File: src/rtl/wdt_pkg.sv
// Shared types and constants for the multi-channel watchdog: channel states,
// status codes, register addresses and the unlock keys.
package wdt_pkg;

    typedef enum logic [1:0] {
        ST_IDLE  = 2'd0,
        ST_RUN   = 2'd1,
        ST_FAULT = 2'd2
    } chan_state_e;

    typedef enum logic [1:0] {
        FL_OK    = 2'b00,
        FL_EARLY = 2'b01,
        FL_LATE  = 2'b10,
        FL_BROWN = 2'b11
    } flstat_e;

    localparam logic [1:0] REG_FRAME = 2'd0;
    localparam logic [1:0] REG_SVC   = 2'd1;
    localparam logic [1:0] REG_CTRL  = 2'd2;
    localparam logic [1:0] REG_RLIM  = 2'd3;

    localparam logic [15:0] KEY_ARM  = 16'hAAAA;
    localparam logic [15:0] KEY_OPEN = 16'h5555;

    localparam int CTRL_INIT_BIT = 4;
    localparam int CTRL_KICK_BIT = 3;

endpackage

File: src/rtl/wdt_chan.sv
// One watchdog channel: FRAME/SVC/RLIM registers, IDLE/RUN/FAULT state machine,
// reset-pulse down-counter and sticky fault-limit flag.
module wdt_chan
    import wdt_pkg::*;
#(
    parameter int CW = 16
) (
    input  logic          clk,
    input  logic          rst,
    input  logic          wr_frame,
    input  logic          wr_svc,
    input  logic          wr_rlim,
    input  logic [CW-1:0] wr_data,
    input  logic          init,
    input  logic          kick,
    input  logic          bo_evt,
    output logic          rstout,
    output logic          wdfail,
    output logic [1:0]    flstat
);

    chan_state_e   state;
    flstat_e       fl_q;
    flstat_e       fault_code;
    logic          fault_now;
    logic [CW-1:0] frame;
    logic [CW-1:0] svc;
    logic [CW-1:0] rlim;
    logic [CW-1:0] cnt;
    logic [CW-1:0] rcnt;
    logic [1:0]    fcnt;
    logic          init_pend;

    assign flstat = fl_q;

    // NOTE: every output of always_comb is defaulted first so no path leaves a latch.
    always_comb begin
        fault_now  = 1'b0;
        fault_code = FL_OK;
        if (state == ST_RUN) begin
            if (bo_evt) begin
                fault_now  = 1'b1;
                fault_code = FL_BROWN;
            end else if (!init) begin
                if (kick && cnt < svc) begin
                    fault_now  = 1'b1;
                    fault_code = FL_EARLY;
                end else if (kick ? (cnt > frame) : (cnt >= frame)) begin
                    fault_now  = 1'b1;
                    fault_code = FL_LATE;
                end
            end
        end
    end

    // NOTE: sequential state uses non-blocking assignment so all registers update together.
    always_ff @(posedge clk) begin
        if (rst) begin
            state     <= ST_IDLE;
            fl_q      <= FL_OK;
            frame     <= '0;
            svc       <= '0;
            rlim      <= '0;
            cnt       <= '0;
            rcnt      <= '0;
            fcnt      <= '0;
            init_pend <= 1'b0;
            rstout    <= 1'b0;
            wdfail    <= 1'b0;
        end else begin
            if (wr_frame) frame <= wr_data;
            if (wr_svc)   svc   <= wr_data;
            if (wr_rlim)  rlim  <= wr_data;

            case (state)
                ST_IDLE: begin
                    if (init && frame != '0) begin
                        state <= ST_RUN;
                        cnt   <= '0;
                        fl_q  <= FL_OK;
                    end
                end
                ST_RUN: begin
                    if (fault_now) begin
                        state  <= ST_FAULT;
                        fl_q   <= fault_code;
                        rstout <= 1'b1;
                        rcnt   <= rlim;
                        if (fcnt != 2'd3) fcnt <= fcnt + 2'd1;
                        if (fcnt >= 2'd2) wdfail <= 1'b1;
                    end else if (init || kick) begin
                        cnt  <= '0;
                        fl_q <= FL_OK;
                    end else begin
                        cnt <= cnt + 1'b1;
                    end
                end
                ST_FAULT: begin
                    // INIT seen during the reset pulse is held and applied on exit.
                    if (rcnt == '0) begin
                        state     <= ST_RUN;
                        cnt       <= '0;
                        rstout    <= 1'b0;
                        init_pend <= 1'b0;
                        if (init_pend || init) fl_q <= FL_OK;
                    end else begin
                        rcnt <= rcnt - 1'b1;
                        if (init) init_pend <= 1'b1;
                    end
                end
                default: state <= ST_IDLE;
            endcase
        end
    end

endmodule

File: src/rtl/wdt_multi.sv
// Multi-channel watchdog top: unlock sequencer, write window, address decode and
// optional brownout filter (enabled by defining WDT_BROWNOUT_EN).
module wdt_multi
    import wdt_pkg::*;
#(
    parameter int              NCH       = 4,
    parameter int              CW        = 16,
    parameter int              AW        = 20,
    parameter logic [AW-1:0]   BO_THRESH = 20'h80000,
    parameter int              WR_WIN    = 4
) (
    input  logic              CLK,
    input  logic              RST,
    input  logic [4:0]        ABUS,
    input  logic [15:0]       DBUS,
    input  logic [AW-1:0]     ADC_IN,
    output logic [NCH-1:0]    RSTOUT,
    output logic [NCH-1:0]    WDFAIL,
    output logic [2*NCH-1:0]  FLSTAT,
    output logic              BROWNOUT
);

    localparam int WW = $clog2(WR_WIN + 1);

    logic          armed;
    logic [WW-1:0] win_cnt;
    logic          win_open;
    logic [2:0]    ch_sel;
    logic [1:0]    reg_sel;
    logic          ch_ok;
    logic          bo_evt;

    assign win_open = (win_cnt != '0);
    assign ch_sel   = ABUS[4:2];
    assign reg_sel  = ABUS[1:0];
    assign ch_ok    = (32'(ch_sel) < NCH);

    // A later 5555 overrides the countdown, which restarts an open window.
    always_ff @(posedge CLK) begin
        if (RST) begin
            armed   <= 1'b0;
            win_cnt <= '0;
        end else begin
            if (win_open) win_cnt <= win_cnt - 1'b1;
            if (DBUS == KEY_ARM) begin
                armed <= 1'b1;
            end else begin
                armed <= 1'b0;
                if (armed && DBUS == KEY_OPEN) win_cnt <= WW'(WR_WIN);
            end
        end
    end

`ifdef WDT_BROWNOUT_EN
    logic [1:0] lo_cnt;
    logic [1:0] hi_cnt;
    logic       adc_low;

    assign adc_low = (ADC_IN < BO_THRESH);
    // Fires on the same edge BROWNOUT rises so running channels fault together with it.
    assign bo_evt  = !BROWNOUT && adc_low && (lo_cnt == 2'd3);

    always_ff @(posedge CLK) begin
        if (RST) begin
            lo_cnt   <= '0;
            hi_cnt   <= '0;
            BROWNOUT <= 1'b0;
        end else if (adc_low) begin
            hi_cnt <= '0;
            if (lo_cnt == 2'd3) BROWNOUT <= 1'b1;
            else                lo_cnt   <= lo_cnt + 2'd1;
        end else begin
            lo_cnt <= '0;
            if (hi_cnt == 2'd3) BROWNOUT <= 1'b0;
            else                hi_cnt   <= hi_cnt + 2'd1;
        end
    end
`else
    logic unused_adc;

    assign unused_adc = ^{ADC_IN, BO_THRESH};
    assign bo_evt     = 1'b0;
    assign BROWNOUT   = 1'b0;
`endif

    for (genvar i = 0; i < NCH; i++) begin : g_chan
        logic sel;
        logic ctrl_hit;

        assign sel      = ch_ok && (ch_sel == 3'(i));
        assign ctrl_hit = sel && (reg_sel == REG_CTRL) && (DBUS != '0);

        wdt_chan #(.CW(CW)) u_chan (
            .clk      (CLK),
            .rst      (RST),
            .wr_frame (sel && win_open && reg_sel == REG_FRAME),
            .wr_svc   (sel && win_open && reg_sel == REG_SVC),
            .wr_rlim  (sel && win_open && reg_sel == REG_RLIM),
            .wr_data  (DBUS[CW-1:0]),
            .init     (ctrl_hit && DBUS[CTRL_INIT_BIT]),
            .kick     (ctrl_hit && DBUS[CTRL_KICK_BIT]),
            .bo_evt   (bo_evt),
            .rstout   (RSTOUT[i]),
            .wdfail   (WDFAIL[i]),
            .flstat   (FLSTAT[2*i +: 2])
        );
    end

endmodule

File: config.mk
export PLATFORM = asap7
export DESIGN_NAME = wdt_multi
export DESIGN_NICKNAME = d
export VERILOG_FILES = /design/src/rtl/wdt_pkg.sv /design/src/rtl/wdt_chan.sv /design/src/rtl/wdt_multi.sv
export SDC_FILE = /design/constraint.sdc
export NUM_CORES = 1
export LEC_CHECK = 0
export BUFFER_PORTS_ARGS = -buffer_cell BUFx3_ASAP7_75t_R
export CAP_MARGIN = 5
export CORE_ASPECT_RATIO = 1.75
export CORE_MARGIN = 1.2
export CORE_UTILIZATION = 35
export CORNER = TC
export CTS_BUF_LIST = BUFx8_ASAP7_75t_R
export CTS_CLUSTER_SIZE = 24
export DETAILED_ROUTE_END_ITERATION = 12
export GPL_TIMING_DRIVEN = 0
export HOLD_SLACK_MARGIN = 15.0
export SLEW_MARGIN = 5
export SYNTH_ARGS = -nofsm -noshare
export SYNTH_HDL_FRONTEND = slang
export SYNTH_HIERARCHICAL = 1
export SYNTH_MINIMUM_KEEP_SIZE = 0
export SYNTH_SLANG_ARGS = --single-unit
File: constraint.sdc
# times in ps, capacitances in fF
create_clock -name CLK -period 722 [get_ports CLK]
set_clock_uncertainty 20 [all_clocks]
set_input_delay 108.3 -clock CLK [delete_from_list [all_inputs] [get_ports CLK]]
set_output_delay 108.3 -clock CLK [all_outputs]
set_load 3 [all_outputs]
==> results.json, run 1 <==
{
  "crit_fanout": 10,
  "start_util_pct": 35.3,
  "cts_hold_buf": 0,
  "synth_fa_ha_area_share_pct": 0.480,
  "antenna_cells": 0,
  "clk_latency_ps": 89,
  "drive_gt1_share_pct": 34.0,
  "track_usage_pct": 8.88,
  "power_density_nw_per_um2": 3530,
  "synth_cell_type_count": 46,
  "firstDrtPassIters": 6,
  "ant_nets": 0,
  "hold_class": "flip-flop to flip-flop",
  "die-area_um2": 1010,
  "die_h_um": 41.2,
  "rsz0062_at_grt": "false",
  "clock-sinks": 360,
  "worstSetupStartpointType": "flip-flop",
  "grt_pass1_wl_mm": 11.5,
  "grt_remaining_overflow": 0,
  "crit_arrival_ps": 566,
  "worstSetupEndpointType": "flip-flop",
  "crit_required_ps": 783,
  "finalMaxSlewViolations": 0,
  "hpwl_mm": 5.80,
  "ios": 60,
  "routed_via_density": 8.07,
  "synth_comb_area_leader": "compound AO/OA/AOI/OAI gates",
  "r2r_cells": 13,
  "cts.path.max_buffers": 3,
  "rows": 143,
  "drcViolationCount": 0,
  "finalSetupViolCount": 0,
  "fp.dieW_um": 24.6,
  "total_leakage_power_nw": 339,
  "htree_num_levels": 2,
  "max_slew_margin_pct": 68.1,
  "critical_path.slowest_cell": "DFFHQNx1",
  "fin_tns_setup_ps": 0,
  "drt-initial-drc-count": 399,
  "fp.coreArea_um2": 853,
  "synth-simple-area-share_pct": 26.1,
  "post-cts-setup-buffers": 0,
  "netlist_instances": 2360,
  "seq_area_frac_synth_pct": 34.9,
  "gp_congestion": 0.575,
  "drt-m2-wl_mm": 2.56,
  "hold_viol": 0,
  "crit_start": "g_chan[0].u_chan/rcnt[0]",
  "via_count": 22300,
  "vdd_ir_drop_max_v": 0.00107,
  "stdcell_count": 2766,
  "hold_path_end": "g_chan[0].u_chan/rstout",
  "status": "complete, no violations",
  "io_buffer_count": 35,
  "synth_xor_area_share_pct": 4.90,
  "cts.clk_slew.worst_paths_ps": 16,
  "crit_type": "flip-flop to flip-flop",
  "yosysWarnings": 36,
  "maxCapViolCount": 0,
  "detailroute.wirelength.m4_um": 409,
  "synth_compound_area_share_pct": 26.3,
  "syn_avg_cell_area_um2": 0.128,
  "syn2layout_area_growth_pct": 7.48,
  "wl_m3_mm": 4.55,
  "first_global_vias": 20700,
  "whs_path_depth": 2,
  "rr_startpoint": "g_chan[0].u_chan/rcnt[0]",
  "synth_area_um2": 301,
  "grt_max_degree": 22,
  "max_freq_mhz": 1980,
  "r2r-end": "g_chan[0].u_chan/cnt[15]",
  "cts_root_buf": "BUFx8",
  "tightest_slew_ps": 102,
  "async_reset_ff_share_pct": 0,
  "avgRoutedWirePerCell_um": 2.80,
  "synthFlopType": "DFFHQNx1",
  "wl_mm": 7.75,
  "ys_ff_latch": 360,
  "fin_crit_sh_pct": 70.0,
  "path_common_cell": "BUFx6f",
  "worstHoldStart": "g_chan[0].u_chan/rstout",
  "path_cells": "AND4x2 > AND4x1 > BUFx6f > AND5x2 > AND3x1 > BUFx6f > AO221x2 > AND3x1 > AO221x1 > BUFx6f > BUFx12f > OAI21x1 > AO22x2",
  "dpl.cell_count": 2691,
  "nNetsFinal": 2492,
  "fin_crit_ps": 505,
  "tritoncts": "built",
  "max_stage_delay_ps": 71,
  "cts-resized-gates": 0,
  "r2r_slack_ps": 217,
  "cts_buffers": 42
}
layout by cell type (no fill, tap or decap), types with 59 or more instances in the layout:
| cell | count |
|---|---|
| DFFHQNx1 | 360 |
| OA211x2 | 250 |
| AO21x1 | 101 |
| NOR2x1 | 99 |
| BUFx2 | 129 |
| AND3x1 | 90 |
| INVx1 | 236 |
| XNOR2x2 | 92 |
| AND2x2 | 88 |
| AND4x1 | 62 |
| OR3x1 | 111 |
| AO32x1 | 59 |
| NAND2x1 | 289 |
worst max-delay path, delay by kind of cell, from the launching register on:
kind | cells | cell delay (ps)
buf+inv | 4 | 93
simple gates | 5 | 198
flops | 1 | 71
compound gates | 4 | 103
state kept, by name (all words and copies together) (netlist names), 3 cells and up:
name / cells
win_cnt: 3
g_chan.u_chan/svc: 64
g_chan.u_chan/rlim: 64
g_chan.u_chan/flstat: 8
g_chan.u_chan/wdfail: 4
g_chan.u_chan/state: 8
g_chan.u_chan/frame: 64
g_chan.u_chan/rstout: 4
g_chan.u_chan/rcnt: 64
g_chan.u_chan/init_pend: 4
g_chan.u_chan/cnt: 64
g_chan.u_chan/fcnt: 8
stage by stage:
stage          utilization [%]  setup WS, ps  hold slack, ps  instance area [µm²]  total power, W
4_1_cts                   37.9           219            45.5                  323         0.00115
3_3_place_gp              36.7           177            47.0                  313        0.000677
2_1_floorplan                -           235            44.3                  301        0.000656
5_1_grt                   37.9           204            44.3                  323         0.00117
3_5_place_dp              36.7           176            46.9                  313        0.000678
6_report                  37.9           217            46.3                  323         0.00114
Yosys cell counts, types with 26 or more instances:
library cell | count | area [µm²]
AND2x2 | 88 | 7.70
AND5x1 | 26 | 3.03
BUFx2 | 129 | 9.40
OR4x1 | 29 | 2.96
OA21x2 | 48 | 4.90
INVx1 | 230 | 10.1
OR3x1 | 111 | 9.71
AND3x1 | 90 | 7.87
XNOR2x2 | 92 | 14.8
OAI21x1 | 58 | 6.77
DFFHQNx1 | 360 | 105
AND4x1 | 62 | 6.33
OR2x2 | 40 | 3.50
NAND2x1 | 289 | 25.3
AO21x1 | 101 | 8.84
OA211x2 | 250 | 29.2
NOR2x1 | 99 | 8.66
AO32x1 | 59 | 6.88
AO22x1 | 42 | 5.51
how the worst max path moves through the flow:
stage / endpoint / slack (ps) / depth (start not counted)
2_1_floorplan: g_chan[2].u_chan/cnt[9] / 235 / 14
3_3_place_gp: g_chan[2].u_chan/cnt[13] / 177 / 14
3_5_place_dp: g_chan[2].u_chan/cnt[13] / 176 / 14
4_1_cts: g_chan[0].u_chan/cnt[15] / 219 / 13
5_1_grt: g_chan[0].u_chan/cnt[15] / 204 / 13
6_report: g_chan[0].u_chan/cnt[15] / 217 / 13
final cells by class:
type,count,area [µm²]
fill,4038,529
timing repair buffer,35,3.06
multi-input combinational,1620,174
sequential,360,105
buffer,149,12.2
inverter,230,10.1
clock buffer,53,9.27
tie,11,0.481
clock inverter,22,1.40
tap,286,8.34
report_power, final:
group | internal, W | switching (W) | total, W
clock | 0.000257 | 0.000228 | 0.000485
sequential | 0.000593 | 0.000000620 | 0.000594
combinational | 0.0000205 | 0.0000431 | 0.0000638
total | 0.000871 | 0.000272 | 0.00114
logic make-up after synthesis:
family,count (synthesis)
flops,360
fa+ha+maj,11
buf+inv,379
simple gates,853
other cells,1
compound gates,664
xor+xnor,92
metal layers:
layer | GRT usage (%) | part of all wire [%] | up-vias
M6 | 0 | 0 | 0
M5 | 2.09 | 3.0 | 0
M2 | 16.4 | 33 | 12600
M1 | - | - | 8611
M3 | 22.3 | 59 | 977
M7 | 0 | 0 | -
M4 | 1.31 | 5.3 | 155
Note: power is estimated with default switching activity, not from simulation.
==> run 2: changes to the inputs <==
ABC_AREA = 1   (was unset)
clock period = 510 ps   (was 722 ps; I/O delays follow)
==> results.json, run 2 <==
{
  "worstSetupStartpointType": "flip-flop",
  "finalSetupViolCount": 0,
  "p_int_w": 0.00122,
  "synthFlopType": "DFFHQNx1",
  "nNetsFinal": 3329,
  "p_sw_w": 0.000369,
  "cp_top_family": "compound AO/OA/AOI/OAI gates",
  "dpl.cell_count": 3557,
  "critical_path.slowest_cell": "DFFHQNx1",
  "p_clk_share_pct": 43.3,
  "fillers": 5530,
  "rsz0062_at_grt": "false",
  "stdcell_count": 3635,
  "total_leakage_power_nw": 431,
  "final_common_cell": "NAND2x1",
  "path_common_cell": "OAI21x1",
  "via_count": 25200,
  "crit_type": "flip-flop to flip-flop",
  "grt_pass1_wl_mm": 13.0,
  "max_stage_delay_ps": 79,
  "netlist_instances": 3187,
  "grt.busiest_layer": "M3",
  "drt-initial-drc-count": 372,
  "power.total_w": 0.00159,
  "post-cts-setup-buffers": 0,
  "combPwrFrac_pct": 4.2,
  "tightest_slew_ps": 118,
  "cts_buffers": 43,
  "synth.top_cells.by_count": "477 x NAND2x1, 455 x INVx1, 363 x NOR2x1, 360 x DFFHQNx1, 242 x OAI21x1",
  "gp_congestion": 0.578,
  "crit_arrival_ps": 517,
  "crit_required_ps": 571,
  "fp.coreArea_um2": 1070,
  "synth_top_area_share_pct": 27.8,
  "routed_via_density": 6.92,
  "rows": 160,
  "seq_area_frac_synth_pct": 27.8,
  "die-area_um2": 1250,
  "crit_buf_inv": 3,
  "grt_max_degree": 13,
  "pwr-share-seq_pct": 52.6,
  "ys_ff_latch": 360,
  "cts.clk_slew.worst_paths_ps": 16,
  "track_usage_pct": 8.28,
  "m4_usage_pct": 1.21,
  "cts_root_buf": "BUFx8",
  "hold_class": "primary input to flip-flop",
  "finalMaxSlewViolations": 0,
  "fp.dieW_um": 27.2,
  "fin_tns_setup_ps": 0,
  "max_freq_mhz": 2190,
  "start_util_pct": 35.3,
  "pre_cts_slack_ps": -36.6,
  "switching_share_pct": 23.2,
  "detailroute.wirelength.m4_um": 391,
  "hold_viol": 0,
  "worstSetupEndpointType": "flip-flop",
  "synth_top_area_cell": "DFFHQNx1",
  "ios": 60,
  "clk_latency_ps": 88,
  "synth_area_um2": 378,
  "die_h_um": 45.9,
  "syn2layout_area_growth_pct": 6.37,
  "synthTopCellsByArea": "DFFHQNx1 28%, NAND2x1 11%, NOR2x1 8.4%",
  "cts.path.max_buffers": 3,
  "htree_num_levels": 2,
  "r2r_slack_ps": 54,
  "async_reset_ff_share_pct": 0,
  "setup_ws_ps": 54.1,
  "clock-sinks": 360,
  "yosysWarnings": 36,
  "power_density_nw_per_um2": 3970,
  "grt_remaining_overflow": 0,
  "tritoncts": "built",
  "max_slew_margin_pct": 63.1,
  "fin_crit_ps": 456,
  "fin_crit_sh_pct": 89.4,
  "groute.layer.m2.usage_pct": 15.3,
  "first_global_vias": 23800,
  "drcViolationCount": 0,
  "vdd_ir_drop_max_v": 0.00192,
  "ant_nets": 0,
  "drive_gt1_share_pct": 25.2,
  "synth_most_common_cell": "NAND2x1",
  "status": "complete, no violations",
  "antenna_cells": 0,
  "firstDrtPassIters": 5,
  "layout_common_cells": "477 x NAND2x1, 465 x INVx1, 363 x NOR2x1",
  "crit_fanout": 10,
  "wl_mm": 8.66,
  "maxCapViolCount": 0,
  "hpwl_mm": 6.91,
  "path_cells": "INVx2 > NAND2x1 > OAI21x1 > INVx1 > OAI21x1 > AOI21x1 > OAI21x1 > OAI21x1 > NOR2x1 > AOI21x1 > NOR2x2 > BUFx12f > NAND2x2 > AOI21x1",
  "avgRoutedWirePerCell_um": 2.38,
  "io_buffer_count": 38,
  "m3_usage_pct": 21.2,
  "synth_cell_type_count": 46,
  "drt-m2-wl_mm": 2.87,
  "syn_avg_cell_area_um2": 0.119,
  "wl_m3_mm": 5.22
}
run 2: changes by cell type after synthesis, sizes merged, moves of 77 or more:
| cell | previous run | this run |
|---|---|---|
| NOR2 | 99 | 401 |
| INV | 230 | 516 |
| NAND2 | 289 | 525 |
| OAI21 | 58 | 242 |
| AOI21 | 19 | 191 |
| OR3 | 111 | 34 |
run 2: cell type report:
cell class	instances	area, µm²	share of cell area [%]
tie	13	0.569	0.141
clock inverter	19	0.991	0.247
buffer	160	15.6	3.87
timing repair buffer	42	3.62	0.899
multi-input combinational	2150	233	58.0
clock buffer	55	9.62	2.39
inverter	516	24.2	6.03
tap	320	9.33	2.32
sequential	360	105	26.1
run 2: power by group through the flow:
stage          Sequential [W]  Combinational [W]  Clock [W]
3_5_place_dp         0.000866          0.0000661          0
2_1_floorplan        0.000866          0.0000439          0
6_report             0.000838          0.0000662   0.000690
3_3_place_gp         0.000866          0.0000659          0
4_1_cts              0.000838          0.0000665   0.000703
5_1_grt              0.000836          0.0000693   0.000731
run 2: worst register-to-register path, delay by kind of cell, from the launching register on:
family	cells	stage delay (ps)
AO/OA/AOI/OAI	7	150
buffers and inverters	3	82
flip-flops	1	79
AND/OR/NAND/NOR	4	120
run 2: per-stage QoR:
stage / instance area (µm²) / utilization [%] / hold slack (ps)
final: 402 / 37.6 / 24.8
after global routing: 402 / 37.6 / 21.3
after CTS: 402 / 37.6 / 17.1
after detailed placement: 391 / 36.5 / 33.4
after global placement: 391 / 36.5 / 33.3
after floorplan: 379 / - / 31.5
run 2: path summary, 6_finish.rpt:
path                            start                       end  cells after the start
min                               RST                win_cnt[2]                      3
min reg2reg  g_chan[3].u_chan/rcnt[4]  g_chan[3].u_chan/rcnt[4]                      1
max reg2reg  g_chan[0].u_chan/cnt[11]  g_chan[0].u_chan/cnt[14]                     14
max          g_chan[0].u_chan/cnt[11]  g_chan[0].u_chan/cnt[14]                     14
run 2: logic make-up after synthesis:
kind of cell	Yosys count	share of synthesized area, %
AOI/OAI and AO/OA	830	25.0
other	1	0.0116
DFF	360	27.8
and+or+nand+nor	1196	31.4
buffers and inverters	676	10.5
adders and majority gates	11	0.382
xor gates and xnor gates	113	4.90
run 2: what timing repair did:
item	in CTS	in global routing
gates resized for setup	0	0
hold endpoints to repair	3	0
hold buffers	4	0
run 2: metal layers:
layer	part of all wire (%)	up-vias
M7	0	-
M6	0	0
M5	2.0	0
M4	4.5	97
M3	60	665
M2	33	14100
M1	-	10300
